==> config.mk <==
export PLATFORM = asap7
export DESIGN_NAME = mc_controller
export DESIGN_NICKNAME = d
export VERILOG_FILES = /design/src/rtl/mc_controller.sv
export SDC_FILE = /design/constraint.sdc
export NUM_CORES = 1
export LEC_CHECK = 0
export BUFFER_PORTS_ARGS = -buffer_cell BUFx2_ASAP7_75t_R
export CELL_PAD_IN_SITES_DETAIL_PLACEMENT = 1
export CELL_PAD_IN_SITES_GLOBAL_PLACEMENT = 1
export CORE_MARGIN = 1.5
export CORE_UTILIZATION = 35
export CORNER = BC
export CTS_CLUSTER_SIZE = 10
export DETAILED_ROUTE_END_ITERATION = 12
export GPL_TIMING_DRIVEN = 0
export PLACE_DENSITY = 0.77
export SLEW_MARGIN = 20
export SYNTH_ARGS = -nofsm -noshare
export SYNTH_HDL_FRONTEND = slang
export SYNTH_SLANG_ARGS = --single-unit
==> constraint.sdc <==
# times in ps, capacitances in fF
create_clock -name clk -period 170 [get_ports clk]
set_clock_uncertainty 10 [all_clocks]
set_input_delay 17 -clock clk [delete_from_list [all_inputs] [get_ports clk]]
set_output_delay 17 -clock clk [all_outputs]
set_load 2 [all_outputs]
==> src/rtl/mc_controller.sv <==
// Multi-cycle controller for the accumulator CPU: fetch, decode, operand
// access and execute, with memory wait states, a wait-state watchdog,
// illegal-opcode trapping and a resumable HALT.
//
// state     | meaning
// ----------+------------------------------------------------------------
// IF_ADDR   | present PC to memory, all strobes idle
// IF_MEM    | instruction read, wait for mem_ready
// DECODE    | load IR, bump PC, latch opcode into ir_op
// OP_MEM    | operand read (or store write for STO), wait for mem_ready
// EXEC      | one-cycle ALU / load / jump / skip
// HALT      | stopped; resume restarts unless an error flag is latched
module mc_controller #(
  parameter int OPCODE_W     = 3,
  parameter int ALU_OP_W     = 2,
  parameter int WAIT_TIMEOUT = 15
) (
  input  logic                clk,
  input  logic                rst,
  input  logic [OPCODE_W-1:0] opcode,
  input  logic                zero,
  input  logic                mem_ready,
  input  logic                resume,
  output logic                irLoad,
  output logic                pcInc,
  output logic                memRead,
  output logic                memWrite,
  output logic                ACCwrite,
  output logic                ALUToACC,
  output logic [ALU_OP_W-1:0] ALU_OP,
  output logic                jump,
  output logic                skip,
  output logic                Halt,
  output logic                bus_err,
  output logic                illegal
);

  localparam int CNT_W = (WAIT_TIMEOUT > 0) ? $clog2(WAIT_TIMEOUT + 1) : 1;

  localparam logic [2:0] OP_HLT = 3'd0;
  localparam logic [2:0] OP_SKZ = 3'd1;
  localparam logic [2:0] OP_ADD = 3'd2;
  localparam logic [2:0] OP_AND = 3'd3;
  localparam logic [2:0] OP_XOR = 3'd4;
  localparam logic [2:0] OP_LDA = 3'd5;
  localparam logic [2:0] OP_STO = 3'd6;
  localparam logic [2:0] OP_JMP = 3'd7;

  typedef enum logic [2:0] {
    S_IF_ADDR, S_IF_MEM, S_DECODE, S_OP_MEM, S_EXEC, S_HALT
  } state_t;

  state_t           state, state_n;
  logic [2:0]       ir_op;
  logic [CNT_W-1:0] wait_cnt;
  logic             op_illegal;
  logic             wd_expire;
  logic             set_bus_err;
  logic             set_illegal;
  logic             waiting;
  logic             entering_wait;

  // Any set bit above the 3-bit base opcode marks the instruction illegal.
  generate
    if (OPCODE_W > 3) begin : g_wide_op
      assign op_illegal = |opcode[OPCODE_W-1:3];
    end else begin : g_narrow_op
      assign op_illegal = 1'b0;
    end
  endgenerate

  // A timeout of zero disables the watchdog entirely.
  assign wd_expire = (WAIT_TIMEOUT != 0) && (wait_cnt == CNT_W'(WAIT_TIMEOUT)) && !mem_ready;

  assign waiting       = (state == S_IF_MEM) || (state == S_OP_MEM);
  assign entering_wait = !waiting && ((state_n == S_IF_MEM) || (state_n == S_OP_MEM));

  // State register, latched opcode, wait counter and sticky error flags.
  always_ff @(posedge clk) begin
    if (rst) begin
      state    <= S_IF_ADDR;
      ir_op    <= '0;
      wait_cnt <= '0;
      bus_err  <= 1'b0;
      illegal  <= 1'b0;
    end else begin
      state <= state_n;
      if (state == S_DECODE) ir_op <= opcode[2:0];
      if (set_bus_err) bus_err <= 1'b1;
      if (set_illegal) illegal <= 1'b1;
      if (entering_wait) wait_cnt <= '0;
      else if (waiting && !mem_ready) wait_cnt <= wait_cnt + 1'b1;
    end
  end

  // Next-state logic and Moore outputs; skip alone follows zero in EXEC.
  always_comb begin
    state_n     = state;
    set_bus_err = 1'b0;
    set_illegal = 1'b0;
    irLoad      = 1'b0;
    pcInc       = 1'b0;
    memRead     = 1'b0;
    memWrite    = 1'b0;
    ACCwrite    = 1'b0;
    ALUToACC    = 1'b0;
    ALU_OP      = '0;
    jump        = 1'b0;
    skip        = 1'b0;
    Halt        = 1'b0;
    case (state)
      S_IF_ADDR: state_n = S_IF_MEM;
      S_IF_MEM: begin
        memRead = 1'b1;
        if (mem_ready) state_n = S_DECODE;
        else if (wd_expire) begin
          state_n     = S_HALT;
          set_bus_err = 1'b1;
        end
      end
      S_DECODE: begin
        irLoad = 1'b1;
        pcInc  = 1'b1;
        if (op_illegal) begin
          state_n     = S_HALT;
          set_illegal = 1'b1;
        end else begin
          case (opcode[2:0])
            OP_HLT:         state_n = S_HALT;
            OP_SKZ, OP_JMP: state_n = S_EXEC;
            default:        state_n = S_OP_MEM;
          endcase
        end
      end
      S_OP_MEM: begin
        if (ir_op == OP_STO) memWrite = 1'b1;
        else                 memRead  = 1'b1;
        if (mem_ready) state_n = (ir_op == OP_STO) ? S_IF_ADDR : S_EXEC;
        else if (wd_expire) begin
          state_n     = S_HALT;
          set_bus_err = 1'b1;
        end
      end
      S_EXEC: begin
        state_n = S_IF_ADDR;
        case (ir_op)
          OP_ADD: begin
            ACCwrite = 1'b1;
            ALUToACC = 1'b1;
          end
          OP_AND: begin
            ACCwrite    = 1'b1;
            ALUToACC    = 1'b1;
            ALU_OP[1:0] = 2'b01;
          end
          OP_XOR: begin
            ACCwrite    = 1'b1;
            ALUToACC    = 1'b1;
            ALU_OP[1:0] = 2'b10;
          end
          OP_LDA:  ACCwrite = 1'b1;
          OP_JMP:  jump     = 1'b1;
          OP_SKZ:  skip     = zero;
          default: ;
        endcase
      end
      S_HALT: begin
        Halt = 1'b1;
        if (resume && !bus_err && !illegal) state_n = S_IF_ADDR;
      end
      default: state_n = S_IF_ADDR;
    endcase
  end

endmodule

# --- Word-level counts from Yosys, hierarchy flattened ---
# Cells that the tools add are included.
totals:
  reg_bits: 11
  latch_bits: 0
  mem_bits_rw: 0
  mem_bits_ro: 0
  input_bits: 8
  out_inout_bits: 13
  wordCells: 64
  memories: 0
classes:
  addsub: 1
  n_mul: 0
  n_div: 0
  magnitude_cmp: 0
  eq_ne: 17
  shifts: 0
  mux: 26
  bitwise_logic: 0
  n_reduce_logical: 16
op_table:
  columns: ["cell", "count"]
  rows:
  - ["$eq 3x3->1 const B", 7]
  - ["$mux 1", 16]
  - ["$eq 3x2->1 const B", 5]
  - ["$mux 3", 5]
  - ["$pmux 3 s5", 1]
  - ["$eq 3x1->1 const B", 4]
  - ["$logic_not 3->1", 2]
  - ["$pmux 3 s2", 1]
  - ["$reduce_or 2->1", 3]
  - ["$add 4x1->4 const B", 1]
  - ["$eq 4x4->1 const B", 1]
  - ["$logic_and 1x1->1", 4]
  - ["$pmux 2 s2", 1]
  - ["$reduce_or 4->1", 1]
  - ["$logic_not 1->1", 3]
  - ["$reduce_or 3->1", 1]
  - ["$logic_or 1x1->1", 2]
  - ["$mux 2", 1]
  - ["$pmux 1 s2", 1]

# --- Logic depth before layout (Yosys ltp) ---
# Gate-level depths: netlist of run 1.
depth:
  depth_word: 9
  depth_mapped: 6
  ltp_nobuf: 5

# --- Worst setup path after synthesis of run 1 ---
# Ideal clock, no wire load.
synth_path:
  path_kind: "register to register"
  from: "register state[2]"
  to: "register wait_cnt[3]"
  setup_ps: 15.3
  t_arrival_ps: 147.6
  required_time_ps: 144.7
  path_slack_ps: -2.9
  path_stages_with_launch: 6
  path_buffers: 0
  period_less_slack_ps: 172.9
  path_cell_list: "DFFHQNx1 > INVx2 > OR3x2 > OR4x1 > NAND2x1 > AND3x1"
synth_via:
  elab_chain_cells: 7
  word_cells_on_any_way: 18
  cone_classes: "6 x eq/ne; 5 x mux; 7 x reduce/logical"
synth_rtl:
  columns: ["item", "line", "source"]
  rows:
  - ["start, declared", "53", "state_t state, state_n;"]
  - ["start signal, assigned", "87", "state <= state_n;"]
  - ["$mux 3", "116, 139", null]
  - ["$mux 3 (on tied branches)", "138, 115", null]
  - ["$pmux 3 s5", "111", "case (state)"]
  - ["$eq 3x1->1 or $eq 3x2->1 (tied branches)", "76", "assign entering_wait = !waiting && ((state_n == S_IF_MEM) || (state_n == S_OP_MEM));"]
  - ["$logic_or 1x1->1", "76", null]
  - ["$logic_and 1x1->1", "76", null]
  - ["$reduce_or 2->1 (no source line)", null, null]
  - ["end signal, assigned", "92", "else if (waiting && !mem_ready) wait_cnt <= wait_cnt + 1'b1;"]
  - ["end, declared", "55", "logic [CNT_W-1:0] wait_cnt;"]
# Parallel ways exist; a longest one is shown, timed or not.
# A chain may end at the register's enable or synchronous reset.

# --- Worst setup path after layout of run 1 ---
layout_path:
  from: "register state[0]"
  to: "register wait_cnt[0]"
# Same word-level chain as after synthesis.

==> results of run 1 <==
synth_stat cells:
library cell,instances
AND2x2,2
AND2x4,1
AND3x1,8
AND4x1,2
AND4x2,3
AND5x1,1
AO21x1,3
AOI21x1,2
BUFx2,2
BUFx6f,1
DFFHQNx1,11
INVx1,10
INVx2,1
INVx3,1
NAND2x1,4
NOR2x1,6
OA211x2,5
OA21x2,7
OA33x2,1
OAI21x1,1
OR2x2,1
OR3x1,3
OR3x2,2
OR4x1,3
TIELOx1,1
XOR2x2,2
power breakdown:
| group | total, mW | leakage, nW | internal [mW] | switching (mW) |
|---|---|---|---|---|
| clock network | 0.0682 | 0.174 | 0.0313 | 0.0369 |
| registers | 0.108 | 1.83 | 0.103 | 0.00535 |
| logic | 0.0738 | 9.64 | 0.0420 | 0.0318 |
layout by cell type, fill, tap and decap left out, drive strengths merged, types with 2 or more instances in the layout:
master	n
AO21	3
OA211	5
XOR2	2
AND4	5
AOI21	2
NAND2	4
NOR2	6
OR4	3
OR3	5
BUF	48
AND3	8
OA21	7
INV	12
DFFHQN	11
AND2	3
layout make-up:
| type | instances | area share |
|---|---|---|
| Buffer | 3 | 0.0198 |
| Clock buffer | 4 | 0.0188 |
| Inverter | 12 | 0.0386 |
| Multi-Input combinational cell | 57 | 0.405 |
| Sequential cell | 11 | 0.208 |
| Tap cell | 38 | 0.0715 |
| Tie cell | 1 | 0.00282 |
| Timing Repair Buffer | 41 | 0.236 |
cell families after synthesis:
group,count (synthesis),synth area share
AOI/OAI and AO/OA,19,0.207
xor gates and xnor gates,2,0.0324
buffers and inverters,15,0.0868
DFF,11,0.324
other,1,0.00441
and+or+nand+nor,36,0.346
repair_timing:
| action | 4_1_cts | 5_1_grt |
|---|---|---|
| setup buffers | 14 | 4 |
| setup endpoints to repair | 14 | 15 |
| pin swaps | 10 | 11 |
| resized for setup | 17 | 9 |
| endpoints found under the hold margin | 3 | 1 |
| hold buffers | 3 | 1 |
through the flow:
stage                     hold slack, ps  std cells  TNS [ps]  setup slack (ps)
after detailed placement            19.6        141     -36.3             -9.86
after global routing               0.448        167      -185             -18.2
final                              0.387        167      -118             -16.3
after floorplan                     3.32         84     -1.12             -1.12
after global placement              19.3        141     -34.4             -9.23
after CTS                          0.228        162     -86.0             -16.0
sequential cells by signal (all words and copies together), names as in the netlist:
register	flops
state	3
ir_op	3
wait_cnt	4
bus_err	1
worst paths after layout:
check                                 start           to  slack (ps)
worst max register to register     state[0]  wait_cnt[0]         -16
worst min-delay path              opcode[1]     ir_op[1]         0.4
worst max-delay path               state[0]  wait_cnt[0]         -16
worst min register to register  wait_cnt[3]  wait_cnt[3]          36
metal layers:
layer / part of all wire / wire length, um / up-vias / global-route usage
M1: - / - / 383 / -
M2: 0.39 / 108 / 513 / 0.0959
M3: 0.48 / 133 / 45 / 0.0983
M4: 0.075 / 21 / 15 / 0.0222
M5: 0.054 / 15 / 0 / 0.0195
M6: 0 / 0 / 0 / 0
M7: 0 / 0 / - / 0
worst max-delay path: cells and delay by family (launching register included):
family,cells,cell delay [ps]
flops,1,53
simple gates,2,36
buf+inv,1,18
compound gates,3,65
==> impl_metrics.toml, run 1 <==
[yosys]
synth_cells = 84
netlist_area_um2 = 9.91
syn_avg_cell_area_um2 = 0.118
ys_ff_latch = 11
synth_nets = 92
synth_top_cell_by_area = "DFFHQNx1"
yosys-top-cells-area = "DFFHQNx1, OA21x2, AND3x1"
synth_top_area_frac = 0.324
yosys_warnings = 1
ys_seq_area_frac = 0.324
synth_cell_types = 26

[setup_path]
r2r_cells = 6
cp-start-kind = "flop"
crit_top_cell = "OA211x2"
cp.required_ps = 189
cp_data_arrival_time_ps = 205
crit_slowest_cell = "DFFHQNx2"
end_kind = "flop"
cpPeakStageDelay_ps = 53
timing_worst_setup_path_type = "flop to flop"
path_cells = "BUFx6f -> AND2x4 -> OA211x2 -> OR3x1 -> OA211x2 -> OA21x2"
cp_max_fo = 4

[detailed_routing]
drt-wirelength-per-cell_um = 1.67
post-route-drc-count = 0
routed_wl_um = 279
ant_nets = 0
dr.pass1.iters = 2
num_vias = 956
via_per_inst = 5.72
drtIter0Drc = 18

[floorplanning]
chipHeight_um = 8.32
dieArea_um2 = 69.3
initial_core_util = 0.365
core_um2 = 27.1
rows = 19
fp.dieW_um = 8.32
io_pins = 21

[final_layout]
area_delta_synth_final_pct = 56.3
multi_input_area_um2 = 6.27
nFillCells = 203
fin_util = 0.571
drive_gt1_frac = 0.620
seqCellArea_um2 = 3.22
final_area_um2 = 15.5
final_nets = 138
n_antenna_cell = 0

[clock_network]
cts_tree = "built"
h-tree-depth = 1
path_clk_slew_ps = 18
root_buffer = "BUFx2"
clock_path_buffers = 2
clk_latency_ps = 31
numCtsBuffers = 3
clock_sinks = 11

[hold_path]
min_path_cells = 2
min_path_type = "input pin to flop"

[global_routing]
gr-usage-all-layers = 0.0485
grt.overflow.total = 0
grt_pass1_wl_um = 428
grt_pass1_vias = 944
grt_max_degree = 8

[sta]
fmax_mhz = 5370
rsz0062_at_grt = "yes"
relSlewSlack = 0.886
period_share = 1.10
hold_violations = 0
setup_viol = 16
final.min_clock_period_ps = 186
slew_viol_final = 0
worst_slack_ps = -16.3
worstMarginPinSlew_ps = 36.6

[placed_design]
hpwl_um = 178
placed_area_um2 = 12.4
port_buffers = 19
place_congestion = 0.494

[outcome]
violations = "setup timing"
outcome = "finished, violations left"

[flow_run]
maxCapViolCount = 0

[power_and_ir_drop]
power.leakage_nw = 11.6
total_power_mw = 0.250
irDropWorstVdd_mv = 6.45
power_density_nw_per_um2 = 16100
Power figures use the tool's default switching activity.
==> inputs of run 2 (changes only) <==
REMOVE_ABC_BUFFERS = 1   (was unset)
==> run 2 against run 1 <==
Against the previous run:
- the run still ends with setup timing unresolved
- core utilization shrank 1.8 points
- fmax grew 1.7%
- sequential share of layout area is 0.96 points higher
- highest routed layer unchanged
==> impl_metrics.toml, run 2 (synthesis gave the netlist of run 1 again) <==
[outcome]
outcome = "finished, violations left"
violations = "setup timing"

[hold_path]
min-delay-start = "opcode[2]"
min_path_type = "input pin to flop"

[sta]
final.min_clock_period_ps = 183
setup_viol = 15
fmax_mhz = 5460
hold_violations = 0
slew_viol_final = 0
relSlewSlack = 0.884
worstMarginPinSlew_ps = 37.3
rsz0062_at_grt = "yes"
worst_slack_ps = -13.3
period_share = 1.08

[power_and_ir_drop]
power.leakage_nw = 10.9
switchingPower_mw = 0.0730
p_comb_frac = 0.245
total_power_mw = 0.278
p_clk_frac = 0.358
internal_power_mw = 0.205
swShare = 0.263
irDropWorstVdd_mv = 6.55
pwr-share-seq = 0.397
power_density_nw_per_um2 = 18500

[final_layout]
final_common_cell = "BUFx3"
layout_common_cells = "BUFx3, BUFx2, INVx1"
nFillCells = 208
drive_gt1_frac = 0.620
n_antenna_cell = 0
largest_reg_flops = 4
reg_top3 = "wait_cnt: 4 flops, ir_op: 3 flops, state: 3 flops"
top_register = "wait_cnt"
area_delta_synth_final_pct = 51.5
final_nets = 130

[setup_path]
cp.required_ps = 143
reg2reg_slack_ps = -8
end_kind = "output port"
cp-start-kind = "flop"
cp_max_fo = 5
crit_path_start = "state[0]"
cp_data_arrival_time_ps = 156
r2r_start = "state[0]"
timing_worst_setup_path_type = "flop to output port"

[floorplanning]
io_pins = 21
fp.dieW_um = 8.32
initial_core_util = 0.365
rows = 19
core_um2 = 27.1
dieArea_um2 = 69.3
chipHeight_um = 8.32

[clock_network]
numCtsBuffers = 3
path_clk_slew_ps = 17
clock_path_buffers = 2
clk_latency_ps = 31
root_buffer = "BUFx2"
clock_sinks = 11
h-tree-depth = 1
cts_tree = "built"

[detailed_routing]
drtIter0Drc = 11
wl_m3_um = 148
wl_m2_um = 109
drt-wirelength-per-cell_um = 1.82
routed-wl-m4_um = 19
ant_nets = 0
num_vias = 915
routed_wl_um = 290
via_per_inst = 5.75
post-route-drc-count = 0
dr.pass1.iters = 2

[global_routing]
grt_pass1_vias = 934
grt_max_degree = 8
grt_pass1_wl_um = 454
gr-usage-all-layers = 0.0520
grt.overflow.total = 0

[placed_design]
hpwl_um = 189
port_buffers = 19
place_congestion = 0.496
post-place-ws_ps = -14.5

[flow_run]
maxCapViolCount = 0
[run 2: cell types whose count changed in the layout (fill, tap and decap cells not counted)]
cell,previous run,this run
INVx5,0,1
DFFHQNx2,1,4
BUFx2,18,14
DFFHQNx1,10,7
BUFx6f,5,4
BUFx3,24,20
BUFx12,0,1
INVx3,1,0
[run 2: power by group through the flow]
stage	sequential (mW)	combinational, mW	clock [mW]
final	0.110	0.0680	0.0994
after global routing	0.110	0.0707	0.102
after CTS	0.110	0.0640	0.0992
after detailed placement	0.114	0.0457	0
after global placement	0.113	0.0449	0
after floorplan	0.112	0.0342	0
[run 2: per-stage QoR]
stage               hold slack, ps   util  area, um2  instances  TNS (ps)
global placement              19.4  0.446       12.1        138     -40.2
floorplan                     3.32      -       9.62         81     -6.41
CTS                           2.93  0.540       14.7        156     -82.8
global route                  2.02  0.553       15.0        159      -163
detailed placement            20.2  0.446       12.1        138     -52.5
finish                        3.08  0.553       15.0        159      -102
[run 2: critical path, cell delays in order, from the launching register on]
cell and delay [ps]:
DFFHQNx2 53, AND3x4 27, AND2x4 15, OA21x2 16, BUFx3 13
[run 2: path summary, 6_finish.rpt]
path,endpoint,depth (start not counted)
setup / recovery,ALUToACC,4
hold / removal,ir_op[2],2
setup reg to reg,wait_cnt[1],6
hold reg to reg,wait_cnt[3],2
[run 2: area by class of cell]
type	instances	area (um2)	share of cell area
clock buffers	4	0.452	0.0301
well taps	38	1.11	0.0738
multi-input cells	57	6.27	0.417
repair buffers	36	3.25	0.217
inverters	12	0.627	0.0417
flip-flops and latches	11	3.27	0.217
tie cells	1	0.0437	0.00291
[run 2: routing by layer]
| layer | GRT usage | part of all wire |
|---|---|---|
| M2 | 0.103 | 0.38 |
| M3 | 0.114 | 0.51 |
| M4 | 0.0156 | 0.066 |
| M5 | 0.0171 | 0.041 |
| M6 | 0 | 0 |
| M7 | 0 | 0 |
[run 2: repair_timing]
item | in CTS | in global routing
pin swaps | 16 | 3
endpoints found under the hold margin | 3 | 0
gates resized for setup | 25 | 3
hold buffers | 3 | 0
setup buffers | 11 | 3
setup endpoints to repair | 16 | 16
==> inputs of run 3 (changes only) <==
--- a/config.mk
+++ b/config.mk
@@ -6,4 +6,5 @@
 export NUM_CORES = 1
 export LEC_CHECK = 0
+export ABC_AREA = 0
 export BUFFER_PORTS_ARGS = -buffer_cell BUFx2_ASAP7_75t_R
 export CELL_PAD_IN_SITES_DETAIL_PLACEMENT = 1
--- a/constraint.sdc
+++ b/constraint.sdc
@@ -4,3 +4,3 @@
 set_input_delay 17 -clock clk [delete_from_list [all_inputs] [get_ports clk]]
 set_output_delay 17 -clock clk [all_outputs]
-set_load 2 [all_outputs]
+set_load 5 [all_outputs]
==> run 3 against run 2 <==
Against the previous run:
- the flow still finishes with violations (setup timing)
- first-iteration DRC count rose by 55%
- largest cell class unchanged
- die area did not move
- cell area rose by 3.4%
- worst hold slack got worse by 1.2 ps
==> impl_metrics.toml, run 3 (synthesis gave the netlist of run 1 again) <==
[outcome]
outcome = "finished, violations left"
violations = "setup timing"

[final_layout]
nFillCells = 199
layout_common_cells = "BUFx2, BUFx3, BUFx6f"
drive_gt1_frac = 0.626
multi_input_area_um2 = 6.27
top_register = "wait_cnt"
n_antenna_cell = 0
fin_util = 0.572
reg_top3 = "wait_cnt: 4 flops, ir_op: 3 flops, state: 3 flops"
seqCellArea_um2 = 3.25
layout.cells.non_filler = 161
final_area_um2 = 15.5
final_nets = 132
largest_reg_flops = 4
area_delta_synth_final_pct = 56.6

[power_and_ir_drop]
irDropWorstVdd_mv = 7.68
power.leakage_nw = 11.8
power_density_nw_per_um2 = 18300

[setup_path]
end_kind = "output port"
cp.required_ps = 143
path_cells = "BUFx6f -> OR3x2 -> INVx2 -> BUFx6f"
cp_data_arrival_time_ps = 156
cp_max_fo = 6
worst-path-buf-inv = 3
r2r_start = "state[0]"
crit_family = "flip-flops"
crit_slowest_cell = "DFFHQNx2"
crit_top_cell = "BUFx6f"
cpPeakStageDelay_ps = 49
crit_path_start = "state[1]"
timing_worst_setup_path_type = "flop to output port"
cp-start-kind = "flop"

[detailed_routing]
ant_nets = 0
drt-wirelength-per-cell_um = 2.01
dr.pass1.iters = 3
drtIter0Drc = 17
post-route-drc-count = 0
via_per_inst = 5.99
routed_wl_um = 323
num_vias = 964

[sta]
rsz0062_at_grt = "yes"
relSlewSlack = 0.884
final.min_clock_period_ps = 183
slew_viol_final = 0
period_share = 1.08
setup_viol = 15
worst_slack_ps = -13.3
worstMarginPinSlew_ps = 37.3
hold_slack_ps = 1.85
hold_violations = 0
fmax_mhz = 5460

[floorplanning]
dieArea_um2 = 69.3
rows = 19
fp.dieW_um = 8.32
chipHeight_um = 8.32
io_pins = 21
initial_core_util = 0.365
core_um2 = 27.1

[global_routing]
grt_pass1_vias = 984
m2_usage = 0.107
grt_max_degree = 8
grt.overflow.total = 0
gr-usage-all-layers = 0.0568
grtUsagem3 = 0.130
use_m4 = 0.0126
busiest_layer = "M3"
grt_pass1_wl_um = 488

[placed_design]
placed_area_um2 = 12.1
place_inst = 138
port_buffers = 19
place_congestion = 0.496
post-place-ws_ps = -14.5
hpwl_um = 189

[clock_network]
cts_tree = "built"
root_buffer = "BUFx2"
h-tree-depth = 1
clock_path_buffers = 2
clk_latency_ps = 31
numCtsBuffers = 3
clock_sinks = 11
path_clk_slew_ps = 17

[hold_path]
min_path_type = "input pin to flop"
min-delay-start = "opcode[2]"

[flow_run]
maxCapViolCount = 0
==> run 3: changes by cell type in the layout (fill, tap and decap cells not counted) <==
| cell | before | now |
|---|---|---|
| INVx1 | 8 | 7 |
| INVx2 | 3 | 4 |
| BUFx6f | 4 | 11 |
| INVx5 | 1 | 0 |
| DFFHQNx2 | 4 | 3 |
| DFFHQNx1 | 7 | 8 |
| BUFx4f | 1 | 0 |
| BUFx2 | 14 | 15 |
| INVx3 | 0 | 1 |
| BUFx3 | 20 | 15 |
==> run 3: final timing paths <==
| kind | to | slack [ps] | cells past startpoint |
|---|---|---|---|
| worst min register to register | wait_cnt[3] | 36 | 2 |
| worst max register to register | wait_cnt[0] | -12 | 6 |
| worst max-delay path | pcInc | -13 | 4 |
| worst min-delay path | ir_op[2] | 2 | 2 |
==> run 3: area by class of cell <==
| class | instances | share of cell area |
|---|---|---|
| Inverter | 12 | 0.0394 |
| Timing Repair Buffer | 38 | 0.244 |
| Tap cell | 38 | 0.0714 |
| Multi-Input combinational cell | 57 | 0.404 |
| Clock buffer | 4 | 0.0291 |
| Sequential cell | 11 | 0.209 |
| Tie cell | 1 | 0.00282 |
==> run 3: metal layers <==
layer / vias to the layer above / wire [um]
M7: - / 0
M6: 0 / 0
M5: 0 / 17
M4: 15 / 15
M3: 49 / 175
M2: 529 / 115
M1: 371 / -
==> run 3: where the power goes <==
group	total (mW)	internal [mW]	leakage (nW)	switching, mW
logic	0.0764	0.0410	9.51	0.0354
clock network	0.0995	0.0631	0.359	0.0364
registers	0.109	0.103	1.92	0.00564
==> run 3: repair_timing <==
action | in CTS | in global routing
setup buffers | 13 | 3
endpoints found under the hold margin | 3 | 0
hold buffers | 3 | 0
resized for setup | 36 | 3
pin swaps | 11 | 4
endpoints found under the setup margin | 16 | 16
==> run 3: stage by stage <==
stage | power, mW | setup TNS (ps)
detailed placement | 0.162 | -52.5
CTS | 0.279 | -90.2
floorplan | 0.149 | -6.41
global route | 0.290 | -162
global placement | 0.161 | -40.2
finish | 0.285 | -113
